--- src/rtl/scan_misr_ctrl.sv ---
// Scan test session controller: streams patterns into NUM_CHAINS scan chains
// and compacts the chain scan-out into a MISR signature.
//
// state   | meaning
// IDLE    | waiting for start
// LOAD    | shift in first pattern; chain contents unknown, no compaction
// CAPTURE | single functional clock into the chains
// SHIFT   | shift in next pattern while compacting previous response
// UNLOAD  | flush the last response into the MISR
// DONE    | one-cycle completion pulse
module scan_misr_ctrl #(
    parameter int                NUM_CHAINS = 4,
    parameter int                CHAIN_LEN  = 8,
    parameter int                MISR_W     = 16,
    parameter logic [MISR_W-1:0] MISR_POLY  = 16'h1021,
    parameter logic [MISR_W-1:0] MISR_SEED  = '0
) (
    input  logic                  CK,
    input  logic                  RST,
    input  logic                  start,
    input  logic                  abort,
    input  logic [15:0]           num_pat,
    input  logic                  pat_valid,
    input  logic [NUM_CHAINS-1:0] pat_data,
    input  logic [NUM_CHAINS-1:0] so_in,
    output logic                  pat_ready,
    output logic                  scan_en,
    output logic                  chain_ce,
    output logic [NUM_CHAINS-1:0] si_out,
    output logic                  busy,
    output logic                  done,
    output logic [MISR_W-1:0]     signature
);
    localparam int            CW        = $clog2(CHAIN_LEN);
    localparam logic [CW-1:0] LAST_BEAT = CW'(CHAIN_LEN - 1);

    typedef enum logic [2:0] {
        S_IDLE, S_LOAD, S_CAPTURE, S_SHIFT, S_UNLOAD, S_DONE
    } state_t;

    state_t            state, state_next;
    logic [CW-1:0]     shift_cnt;
    logic [15:0]       pat_cnt, num_pat_q;
    logic [MISR_W-1:0] sig, so_ext, sig_step;
    logic              arm, cnt_reload, cnt_step, pat_inc, sig_seed, sig_comp;

    always_comb begin
        so_ext = '0;
        so_ext[NUM_CHAINS-1:0] = so_in;
        sig_step = {sig[MISR_W-2:0], 1'b0} ^ (sig[MISR_W-1] ? MISR_POLY : '0) ^ so_ext;
    end

    always_comb begin
        state_next = state;
        pat_ready  = 1'b0;
        scan_en    = 1'b0;
        chain_ce   = 1'b0;
        si_out     = '0;
        arm        = 1'b0;
        cnt_reload = 1'b0;
        cnt_step   = 1'b0;
        pat_inc    = 1'b0;
        sig_seed   = 1'b0;
        sig_comp   = 1'b0;
        case (state)
            S_IDLE: begin
                if (start) begin
                    sig_seed = 1'b1;
                    if (num_pat != 16'd0) begin
                        arm        = 1'b1;
                        cnt_reload = 1'b1;
                        state_next = S_LOAD;
                    end else begin
                        state_next = S_DONE;
                    end
                end
            end
            S_LOAD, S_SHIFT: begin
                pat_ready = 1'b1;
                scan_en   = 1'b1;
                chain_ce  = pat_valid;
                si_out    = pat_valid ? pat_data : '0;
                if (pat_valid) begin
                    cnt_step = 1'b1;
                    sig_comp = (state == S_SHIFT);
                    if (shift_cnt == '0) state_next = S_CAPTURE;
                end
            end
            S_CAPTURE: begin
                chain_ce   = 1'b1;
                pat_inc    = 1'b1;
                cnt_reload = 1'b1;
                state_next = (pat_cnt == num_pat_q - 16'd1) ? S_UNLOAD : S_SHIFT;
            end
            S_UNLOAD: begin
                scan_en  = 1'b1;
                chain_ce = 1'b1;
                cnt_step = 1'b1;
                sig_comp = 1'b1;
                if (shift_cnt == '0) state_next = S_DONE;
            end
            S_DONE:  state_next = S_IDLE;
            default: state_next = S_IDLE;
        endcase
        // abort wins over every transition and freezes the signature
        if (abort && state != S_IDLE) begin
            state_next = S_IDLE;
            cnt_step   = 1'b0;
            cnt_reload = 1'b0;
            pat_inc    = 1'b0;
            sig_comp   = 1'b0;
        end
    end

    always_ff @(posedge CK or posedge RST) begin
        if (RST) state <= S_IDLE;
        else     state <= state_next;
    end

    always_ff @(posedge CK or posedge RST) begin
        if (RST) begin
            shift_cnt <= '0;
            pat_cnt   <= '0;
            num_pat_q <= '0;
            sig       <= MISR_SEED;
        end else begin
            if (arm) begin
                num_pat_q <= num_pat;
                pat_cnt   <= '0;
            end else if (pat_inc) begin
                pat_cnt <= pat_cnt + 16'd1;
            end
            if (cnt_reload)
                shift_cnt <= LAST_BEAT;
            else if (cnt_step)
                shift_cnt <= (shift_cnt == '0) ? LAST_BEAT : shift_cnt - CW'(1);
            if (sig_seed)      sig <= MISR_SEED;
            else if (sig_comp) sig <= sig_step;
        end
    end

    assign signature = sig;
    assign busy      = (state != S_IDLE);
    assign done      = (state == S_DONE);

endmodule

--- config.mk ---
export PLATFORM = asap7
export DESIGN_NAME = scan_misr_ctrl
export DESIGN_NICKNAME = d
export VERILOG_FILES = /design/src/rtl/scan_misr_ctrl.sv
export SDC_FILE = /design/constraint.sdc
export NUM_CORES = 1
export LEC_CHECK = 0
export CAP_MARGIN = 20
export CORE_ASPECT_RATIO = 0.8
export CORE_MARGIN = 0.5
export CORE_UTILIZATION = 30
export CORNER = BC
export DETAILED_ROUTE_END_ITERATION = 8
export DONT_BUFFER_PORTS = 1
export GPL_TIMING_DRIVEN = 0
export PLACE_DENSITY = 0.57
export REMOVE_ABC_BUFFERS = 1
export SLEW_MARGIN = 20
export SYNTH_ARGS = -nofsm -noshare
export SYNTH_HDL_FRONTEND = slang
export SYNTH_SLANG_ARGS = --single-unit
--- constraint.sdc ---
# times in ps, capacitances in fF
create_clock -name CK -period 255 [get_ports CK]
set_input_delay 0 -clock CK [delete_from_list [all_inputs] [get_ports CK]]
set_output_delay 0 -clock CK [all_outputs]
set_load 1 [all_outputs]
# --- Yosys cells after proc, flatten, opt, wreduce, memory -nomap -nowiden ---
# Cells that the tools add are included.
word_totals:
  ff_bits: 54
  output_inout_bits: 25
  word_cells: 68
classes:
  eq_ne: 10
  n_bitwise: 2
  n_addsub: 3
  n_mux: 36
  reduce_logical: 12
op_table:
  columns: ["cell", "count"]
  rows:
  - ["2-to-1 mux 16 bit", 4]
  - ["2-to-1 mux 3 bit", 10]
  - ["adder 16 x 1 -> 16 bit (second input constant)", 1]
  - ["== test 16 bit", 1]
  - ["nonzero test 16 bit", 1]
  - ["subtractor 16 x 1 -> 16 bit (second input constant)", 1]
  - ["XOR 16 x 13 -> 16 bit", 1]
  - ["XOR 16 x 4 -> 16 bit", 1]
  - ["2-to-1 mux 1 bit", 14]
  - ["2-to-1 mux 13 bit", 1]
  - ["!= test 3 bit (second input constant)", 4]
  - ["case mux 3 bit (4 select lines)", 1]
  - ["2-to-1 mux 4 bit", 2]
  - ["case mux 1 bit (2 select lines)", 4]
  - ["== test 3 x 2 -> 1 bit (second input constant)", 2]
  - ["== test 3 bit (second input constant)", 2]
  - ["zero test 3 bit", 2]
  - ["nonzero test 2 bit", 3]
  - ["AND reduction 4 bit", 1]
  - ["OR reduction 2 bit", 2]
  - ["== test 3 x 1 -> 1 bit (second input constant)", 1]
  - ["nonzero test 3 bit", 1]
  - ["OR reduction 3 bit", 1]
  - ["subtractor 3 x 1 -> 3 bit (second input constant)", 1]
  - ["logical AND 1 bit", 1]

# --- Logic depth before layout (Yosys ltp) ---
# Gate-level depths: netlist of the first run.
logic_depth:
  ltp_word: 6
  depth_mapped: 9
  ltp_nobuf: 6

# --- Worst setup path before layout of the first run ---
# OpenSTA, ideal clock, no wires.
synth_path:
  path_kind: "register to register"
  startpoint: "reg pat_cnt[7]"
  endpoint: "reg pat_cnt[15]"
  n_path_buf: 1
  required_ps: 240.4
  arrival_time_ps: 231.6
  setup_slack_ps: 8.8
  path_stages_with_launch: 8
  path_cell_list: "DFFASRHQNx1 -> BUFx6f -> OR4x1 -> OR5x1 -> OR5x2 -> OR3x1 -> XOR2x2 -> AND2x4"
synth_between:
  elab_chain_cells: 3
synth_rtl:
  columns: ["item", "line_no", "text"]
  rows:
  - ["start, declared", "43", "logic [15:0] pat_cnt, num_pat_q;"]
  - ["start signal, assigned", "131", "pat_cnt <= pat_cnt + 16'd1;"]
  - ["adder 16 x 1 -> 16 bit", "131", null]
  - ["2-to-1 mux 16 bit", "130", "end else if (pat_inc) begin"]
  - ["2-to-1 mux 16 bit", "127", "if (arm) begin"]
# No other way between the ends. The select of a mux whose other input is x is not followed.
# A chain may end at the register's enable or synchronous reset.

# --- Worst setup path after layout of the first run ---
layout_path:
  startpoint: "reg pat_cnt[0]"
  endpoint: "reg pat_cnt[15]"
# Same word-level chain as after synthesis.

==> results of run 1 <==
==> cell type report <==
class | instances | share of cell area
clock buffers | 6 | 0.0119
clock inverters | 2 | 0.00302
inverters | 40 | 0.0282
multi-input cells | 238 | 0.408
flip-flops and latches | 54 | 0.327
well taps | 84 | 0.0391
tie cells | 54 | 0.0377
repair buffers | 113 | 0.145
==> sequential cells by signal, summed over array words and instances, names as in the netlist <==
signal     flops
num_pat_q     16
pat_cnt       16
signature     16
shift_cnt      3
state          3
==> per-stage QoR <==
step	instance area (sq um)	utilization	hold slack (ps)	worst slack, ps
finish	62.7	0.386	0.140	4.63
CTS	61.7	0.380	0.795	0.0541
detailed placement	53.4	0.329	5.07	-50.6
global route	62.7	0.386	0.905	1.11
global placement	52.6	0.324	4.98	-87.0
floorplan	50.1	-	4.88	-45.5
==> cell families (layout without fill, tap and decap cells) <==
group / Yosys count / in the layout
buffers and inverters: 60 / 161
flip-flops: 54 / 54
AO/OA/AOI/OAI: 76 / 76
other: 1 / 54
AND/OR/NAND/NOR: 135 / 135
XOR/XNOR: 27 / 27
==> final timing paths <==
kind / depth (start not counted) / startpoint / endpoint
max: 6 / pat_cnt[0]$_DFFE_PP0P_ / pat_cnt[15]$_DFFE_PP0P_
min: 6 / RST / pat_cnt[15]$_DFFE_PP0P_
max reg2reg: 6 / pat_cnt[0]$_DFFE_PP0P_ / pat_cnt[15]$_DFFE_PP0P_
min reg2reg: 1 / signature[14]$_DFFE_PP0P_ / signature[15]$_DFFE_PP0P_
max in group asynchronous: 6 / RST / state[0]$_DFFE_PP0P_
min in group CK: 5 / start / shift_cnt[1]$_DFFE_PP0P_
==> power breakdown <==
part	switching [W]	internal [W]	leakage, nW
Sequential	0.0000338	0.000238	5.84
Clock	0.000109	0.0000799	0.756
Combinational	0.0000905	0.000115	27.4
Total	0.000234	0.000434	34.0
==> per-layer routing <==
metal,share of wire,vias to the layer above,global-route usage,wire length (um)
M7,0,-,0,0
M6,0,0,0,0
M5,0.023,0,0.0119,23
M4,0.075,31,0.0151,74
M3,0.45,196,0.113,439
M2,0.45,2090,0.172,447
M1,-,1460,-,-
==> cells in the final DEF (no fill, tap or decap), types with 6 or more instances in the layout <==
cell and count:
BUFx2 90, DFFASRHQNx1 54, TIEHIx1 54, INVx1 39, NAND2x1 32, OAI21x1 29, OR3x1 29, AND3x1 23
OA21x2 22, BUFx3 20, XNOR2x2 17, XOR2x2 10, OR2x2 8, AND4x1 8, AND2x2 7, AOI21x1 6
AO21x1 6
==> worst min-delay path, delay by kind of cell <==
kind     cells  cell delay, ps
buf+inv      6              69
==> repair_timing <==
| item | 4_1_cts | 5_1_grt |
|---|---|---|
| resized for setup | 2 | 2 |
| setup buffers | 9 | 11 |
| pin swaps | 1 | 3 |
| hold buffers | 90 | 0 |
| endpoints found under the hold margin | 85 | 0 |
| endpoints found under the setup margin | 42 | 14 |
==> metrics.csv, run 1 <==
metric;value;unit
most frequent cell after synthesis;DFFASRHQNx1;
startpoint types;register;
status;finished, final reports clean;
pin count of the biggest net entering global routing;34;
# IOs;54;
total chip power;0.000667;W
register clock-pin slew on the reported worst setup and hold paths;23;ps
iteration-0 DRC count of the detailed router;97;
Area Growth Syn to Fin;26.7;%
Final Wtd Congestion;0.546;
post-synthesis compound-gate area fraction;0.173;
max capacitance violation total;0;
Sink Count;54;
unique cell type count in the Yosys netlist;33;
GR Util All Layers;0.0635;
VDD IR-drop max;0.00358;V
Max Buffers Root-to-Sink;2;
Worst Skew;3.93;ps
R2R Setup Slk;5;ps
Achievable Freq;3990;MHz
Site Rows;42;
CP Data Arrival Time;283;ps
Final Slew Violations;0;
first-pass GRT wire length;1560;um
Fillers;767;
Clk Latency, worst-skew pair;46;ps
final WL;984;um
slew of the pin with the lowest slew margin;94.2;ps
Post-DP HPWL;674;um
Residual DRC;0;
CP max stage cell;DFFASRHQNx1;
Initial Util;0.305;
CTS tree;done;
kind of cell adding the most delay to the critical path;simple AND/OR/NAND/NOR gates;
Setup TNS Final;0;ps
Final #Nets;535;
Main synth FF type;DFFASRHQNx1;
Post-Syn Area;49.5;sq um
CP endpoint kind;register;
clk root buf;BUFx4;
RSZ-0062 raised after global routing;false;
Reg area;20.5;sq um
asr flop ratio synth;1.00;
Hold Crit Class;in2async;
Synth area leader;DFFASRHQNx1;
TritonCTS Buffers;5;
vias per cell;6.39;
max_slew headroom;0.706;
multi-input logic area;25.6;sq um
die area;192;sq um
Antenna Cells;0;
CP Class;reg2reg;
Tcrit/Tclk final;0.982;
Congestion Overflow GR;0;
Avg Synthesized Cell Area;0.140;sq um
Hold Fails Final Rpt;0;
Leak;34.0;nW
CP max stage delay;54;ps
Cells after DPL;473;
Yosys reg bits;54;
simple-gate share of the synthesized area;0.256;
I/O Buffers;0;
area of the core;162;sq um
Die Wd;15.4;um
endpoints failing setup;0;
Synth top area share;0.414;
via count;3777;
min cycle time layout;250;ps
XOR/XNOR share of the synthesized area;0.0876;
sequential area share after synthesis;0.414;
Pre-Repair DR Iteration Count;4;
Die Height;12.5;um
synthesized-area fraction occupied by adder cells;0;
Syn. warnings;1;
CP Cell Sequence;OR2x2 -> OR5x1 -> OR5x2 -> OR3x1 -> XOR2x2 -> AND2x4;
Routed Antenna Nets;0;
crit-path max FO;6;
Synth area leaders;DFFASRHQNx1 41%, OAI21x1 6.8%, NAND2x1 5.7%;
Syn Inst Count;353;
Layout Cells excl Fill;591;
htree depth;2;
vias in the first global route;3379;
CP Buf/Inv Count;0;
pwr dens;10600;mW/mm^2
routed len/inst;1.66;um
main combinational cell family by area after synthesis;simple AND/OR/NAND/NOR gates;
share of cells above drive strength 1;0.394;
worst path required time;288;ps
commonest cells in the netlist;54 x DFFASRHQNx1, 40 x INVx1, 32 x NAND2x1;
Power figures use the tool's default switching activity.
==> inputs of run 2 (changes only) <==
Settings changed: PLACE_DENSITY 0.57 to unset.
==> metrics.csv, run 2 (synthesis results as in run 1) <==
metric;value;unit
vias in the first global route;3500;
startpoint types;register;
Post-DP HPWL;666;um
Achievable Freq;4030;MHz
Congestion Overflow GR;0;
pwr dens;10500;mW/mm^2
NetSw;0.000231;W
area of the core;162;sq um
# IOs;54;
Die Height;12.5;um
RSZ-0062 raised after global routing;false;
die area;192;sq um
clock share of power;0.276;
Routed Antenna Nets;0;
CP max stage delay;50;ps
Pre-Repair DR Iteration Count;3;
Tcrit/Tclk final;0.974;
routed len/inst;1.70;um
min cycle time layout;248;ps
vias per cell;6.42;
CP endpoint kind;register;
register clock-pin slew on the reported worst setup and hold paths;23;ps
max capacitance violation total;0;
worst path required time;287;ps
Final #Nets;527;
CP Class;reg2reg;
Comb pwr share;0.304;
slew of the pin with the lowest slew margin;95.7;ps
Cells after DPL;473;
CP max stage cell;DFFASRHQNx1;
GR Util All Layers;0.0657;
via count;3743;
Final Wtd Congestion;0.561;
CP Data Arrival Time;281;ps
first-pass GRT wire length;1630;um
htree depth;2;
Fillers;767;
Max Buffers Root-to-Sink;2;
endpoints failing setup;0;
Area Growth Syn to Fin;25.2;%
total chip power;0.000649;W
Sw Share;0.356;
Die Wd;15.4;um
status;finished, final reports clean;
clk root buf;BUFx4;
Pint;0.000418;W
share of cells above drive strength 1;0.385;
WHS;1.97;ps
PnR worst setup slack;6.68;ps
final WL;993;um
Worst Skew;3.85;ps
Antenna Cells;0;
Layout Cells excl Fill;583;
Flop pwr share;0.419;
Hold Crit Class;in2async;
Residual DRC;0;
max_slew headroom;0.701;
pin count of the biggest net entering global routing;29;
Hold Fails Final Rpt;0;
commonest non-fill, non-tap cell in the layout;BUFx2;
dpl ws;-47.9;ps
Sink Count;54;
Clk Latency, worst-skew pair;45;ps
Final Slew Violations;0;
CTS tree;done;
most frequent cells in the layout;89 x BUFx2, 54 x DFFASRHQNx1, 54 x TIEHIx1, 39 x INVx1, 32 x NAND2x1;
TritonCTS Buffers;5;
Leak;32.8;nW
I/O Buffers;0;
DP Area;53.4;sq um
iteration-0 DRC count of the detailed router;79;
CP Cell Sequence;OR2x2 -> OR5x1 -> OR5x2 -> OR3x1 -> XOR2x2 -> AND2x4;
VDD IR-drop max;0.00383;V
crit-path max FO;6;
final cell area excluding filler cells;61.9;sq um
Site Rows;42;
Initial Util;0.305;
run 2: changes by cell type in the layout (fill, tap and decap cells not counted):
cell | before | now
BUFx3 | 20 | 13
BUFx12 | 3 | 2
BUFx2 | 90 | 89
BUFx8 | 0 | 1
run 2: critical path: cells and delay by family, from the launching register on:
family,cells,cell delay (ps)
DFF,1,50
xor gates and xnor gates,1,27
and+or+nand+nor,5,157
run 2: worst paths after layout:
kind / to / start / slack [ps] / cells past startpoint
max in group asynchronous: num_pat_q[13]$_DFFE_PP0P_ / RST / 230 / 5
min in group CK: num_pat_q[5]$_DFFE_PP0P_ / num_pat[5] / 3 / 5
setup reg to reg: pat_cnt[15]$_DFFE_PP0P_ / pat_cnt[0]$_DFFE_PP0P_ / 7 / 6
hold reg to reg: signature[7]$_DFFE_PP0P_ / signature[6]$_DFFE_PP0P_ / 40 / 1
setup / recovery: pat_cnt[15]$_DFFE_PP0P_ / pat_cnt[0]$_DFFE_PP0P_ / 7 / 6
hold / removal: signature[14]$_DFFE_PP0P_ / RST / 2 / 6
run 2: layout make-up:
| cell class | count | area, sq um | area share |
|---|---|---|---|
| clock inverter | 2 | 0.190 | 0.00306 |
| inverter | 40 | 1.76 | 0.0285 |
| timing repair buffer | 105 | 8.41 | 0.136 |
| sequential | 54 | 20.5 | 0.331 |
| clock buffer | 6 | 0.685 | 0.0111 |
| multi-input combinational | 238 | 25.6 | 0.413 |
| tap | 84 | 2.45 | 0.0396 |
| tie | 54 | 2.36 | 0.0381 |
run 2: power by group through the flow:
stage / clock network (W) / registers (W) / logic (W)
2_1_floorplan: 0 / 0.000275 / 0.000139
3_3_place_gp: 0 / 0.000280 / 0.000149
3_5_place_dp: 0 / 0.000280 / 0.000156
4_1_cts: 0.000183 / 0.000272 / 0.000196
5_1_grt: 0.000192 / 0.000274 / 0.000207
6_report: 0.000179 / 0.000272 / 0.000197
run 2: metal layers:
metal	wire, um	global-route usage
M2	430	0.169
M3	453	0.124
M4	82	0.0160
M5	26	0.0122
M6	0	0
M7	0	0
run 2: metrics by stage:
step	setup TNS (ps)	utilization
3_5_place_dp	-716	0.329
5_1_grt	0	0.382
6_report	0	0.382
4_1_cts	0	0.380
3_3_place_gp	-2130	0.324
2_1_floorplan	-725	-
run 2: repair_timing:
| item | in CTS | in global routing |
|---|---|---|
| endpoints found under the setup margin | 42 | 15 |
| hold buffers | 89 | 0 |
| cloned | 0 | 0 |
| resized for setup | 1 | 3 |
| pin swaps | 1 | 0 |
| setup buffers | 11 | 2 |
| hold endpoints to repair | 77 | 0 |
==> inputs of run 3 (changes only) <==
Settings changed: RECOVER_POWER set to 50.
==> metrics.csv, run 3 (synthesis results as in run 1) <==
metric;value;unit
clock share of power;0.277;
iteration-0 DRC count of the detailed router;69;
VDD IR-drop max;0.00383;V
most frequent cells in the layout;90 x BUFx2, 54 x DFFASRHQNx1, 54 x TIEHIx1, 40 x INVx1, 32 x NAND2x1;
Final Wtd Congestion;0.561;
Leak;32.5;nW
vias in the first global route;3500;
via count;3746;
CP endpoint kind;register;
final WL;994;um
vias per cell;6.43;
CP Class;reg2reg;
CP Cell Sequence;OR2x2 -> OR5x1 -> OR5x2 -> OR3x1 -> XOR2x2 -> AND2x4;
max_slew headroom;0.695;
Residual DRC;0;
RSZ-0062 raised after global routing;false;
Routed Antenna Nets;0;
NetSw;0.000231;W
Cells after DPL;473;
Clk Latency, worst-skew pair;45;ps
Pre-Repair DR Iteration Count;3;
first-pass GRT wire length;1630;um
CP Data Arrival Time;281;ps
Sink Count;54;
# IOs;54;
final cell area excluding filler cells;61.7;sq um
Comb pwr share;0.302;
CP Buf/Inv Count;0;
M3 wire len;453;um
top sig layer;M5;
register clock-pin slew on the reported worst setup and hold paths;23;ps
Layout Cells excl Fill;583;
area of the core;162;sq um
Die Wd;15.4;um
Congestion Overflow GR;0;
R2R Setup Slk;7;ps
Final Util;0.380;
DP Area;53.4;sq um
FF-to-FF path depth;6;
Achievable Freq;4020;MHz
pin count of the biggest net entering global routing;29;
Final #Nets;527;
crit-path max FO;6;
Hold Fails Final Rpt;0;
Initial Util;0.305;
M2 WL;432;um
startpoint types;register;
Hold Crit Class;in2reg;
status;finished, final reports clean;
Die Height;12.5;um
clk root buf;BUFx4;
crit path capture;pat_cnt[15]$_DFFE_PP0P_;
Area Growth Syn to Fin;24.7;%
htree depth;2;
Flop pwr share;0.421;
kind of cell adding the most delay to the critical path;simple AND/OR/NAND/NOR gates;
die area;192;sq um
Fillers;771;
GR Util All Layers;0.0657;
max capacitance violation total;0;
Final Slew Violations;0;
CP Depth;6;
worst path required time;287;ps
Site Rows;42;
FF-to-FF End;pat_cnt[15]$_DFFE_PP0P_;
slew of the pin with the lowest slew margin;97.6;ps
Tcrit/Tclk final;0.974;
R2R Path Start;pat_cnt[0]$_DFFE_PP0P_;
pwr dens;10500;mW/mm^2
CP max stage cell;DFFASRHQNx1;
Sw Share;0.357;
CTS tree;done;
I/O Buffers;0;
commonest non-fill, non-tap cell in the layout;BUFx2;
min cycle time layout;248;ps
crit path from;pat_cnt[0]$_DFFE_PP0P_;
M4 routed WL;82;um
CP max stage delay;50;ps
routed len/inst;1.70;um
Antenna Cells;0;
Worst Skew;3.80;ps
endpoints failing setup;0;
share of cells above drive strength 1;0.383;
Post-DP HPWL;666;um
Max Buffers Root-to-Sink;2;
TritonCTS Buffers;5;
Pint;0.000416;W
## run 3: changes by cell type in the layout (fill, tap and decap cells not counted)
cell,delta
BUFx2,+1
BUFx16f,-1
INVx1,+1
INVx2,-1
## run 3: layout make-up
class / count / area (sq um) / area share
Clock buffer: 6 / 0.685 / 0.0111
Clock inverter: 2 / 0.190 / 0.00307
Inverter: 40 / 1.75 / 0.0284
Multi-Input combinational cell: 238 / 25.6 / 0.415
Sequential cell: 54 / 20.5 / 0.332
Tap cell: 84 / 2.45 / 0.0397
Tie cell: 54 / 2.36 / 0.0383
Timing Repair Buffer: 105 / 8.16 / 0.132
## run 3: metal layers
layer | GRT usage | vias up
M1 | - | 1444
M2 | 0.169 | 2079
M3 | 0.124 | 191
M4 | 0.0160 | 32
M5 | 0.0122 | 0
M6 | 0 | 0
M7 | 0 | -
## run 3: power groups by stage
stage / Combinational (W) / Clock (W) / Sequential [W]
2_1_floorplan: 0.000139 / 0 / 0.000275
3_3_place_gp: 0.000149 / 0 / 0.000280
3_5_place_dp: 0.000156 / 0 / 0.000280
4_1_cts: 0.000196 / 0.000183 / 0.000272
5_1_grt: 0.000205 / 0.000192 / 0.000274
6_report: 0.000196 / 0.000179 / 0.000272
## run 3: worst min path at each step
stage	from	to	slack (ps)	cells past startpoint
final	num_pat[6]	num_pat_q[6]$_DFFE_PP0P_	3	5
after global routing	num_pat[6]	num_pat_q[6]$_DFFE_PP0P_	2	5
after CTS	num_pat[7]	num_pat_q[7]$_DFFE_PP0P_	1	5
after detailed placement	num_pat[12]	num_pat_q[12]$_DFFE_PP0P_	5	1
after global placement	num_pat[9]	num_pat_q[9]$_DFFE_PP0P_	5	1
after floorplan	num_pat[15]	num_pat_q[15]$_DFFE_PP0P_	5	1
## run 3: tightest hold or removal path, cell delays in order
cell and delay [ps]:
BUFx2 11, BUFx2 12, BUFx2 12, BUFx2 12
OA21x2 16
## run 3: through the flow
| step | setup slack (ps) | setup TNS (ps) | hold WS, ps | total power (W) |
|---|---|---|---|---|
| after global placement | -87.2 | -2130 | 4.97 | 0.000429 |
| after global routing | 1.01 | 0 | 1.51 | 0.000671 |
| after detailed placement | -47.9 | -716 | 5.05 | 0.000436 |
| final | 6.53 | 0 | 2.99 | 0.000647 |
| after floorplan | -45.5 | -725 | 4.88 | 0.000414 |
| after CTS | 1.35 | 0 | 1.25 | 0.000651 |
## run 3: timing repair
item,CTS,global route
setup buffers,11,2
pin swaps,1,0
hold buffers,89,0
hold endpoints to repair,77,0
resized for setup,1,3
endpoints found under the setup margin,42,15
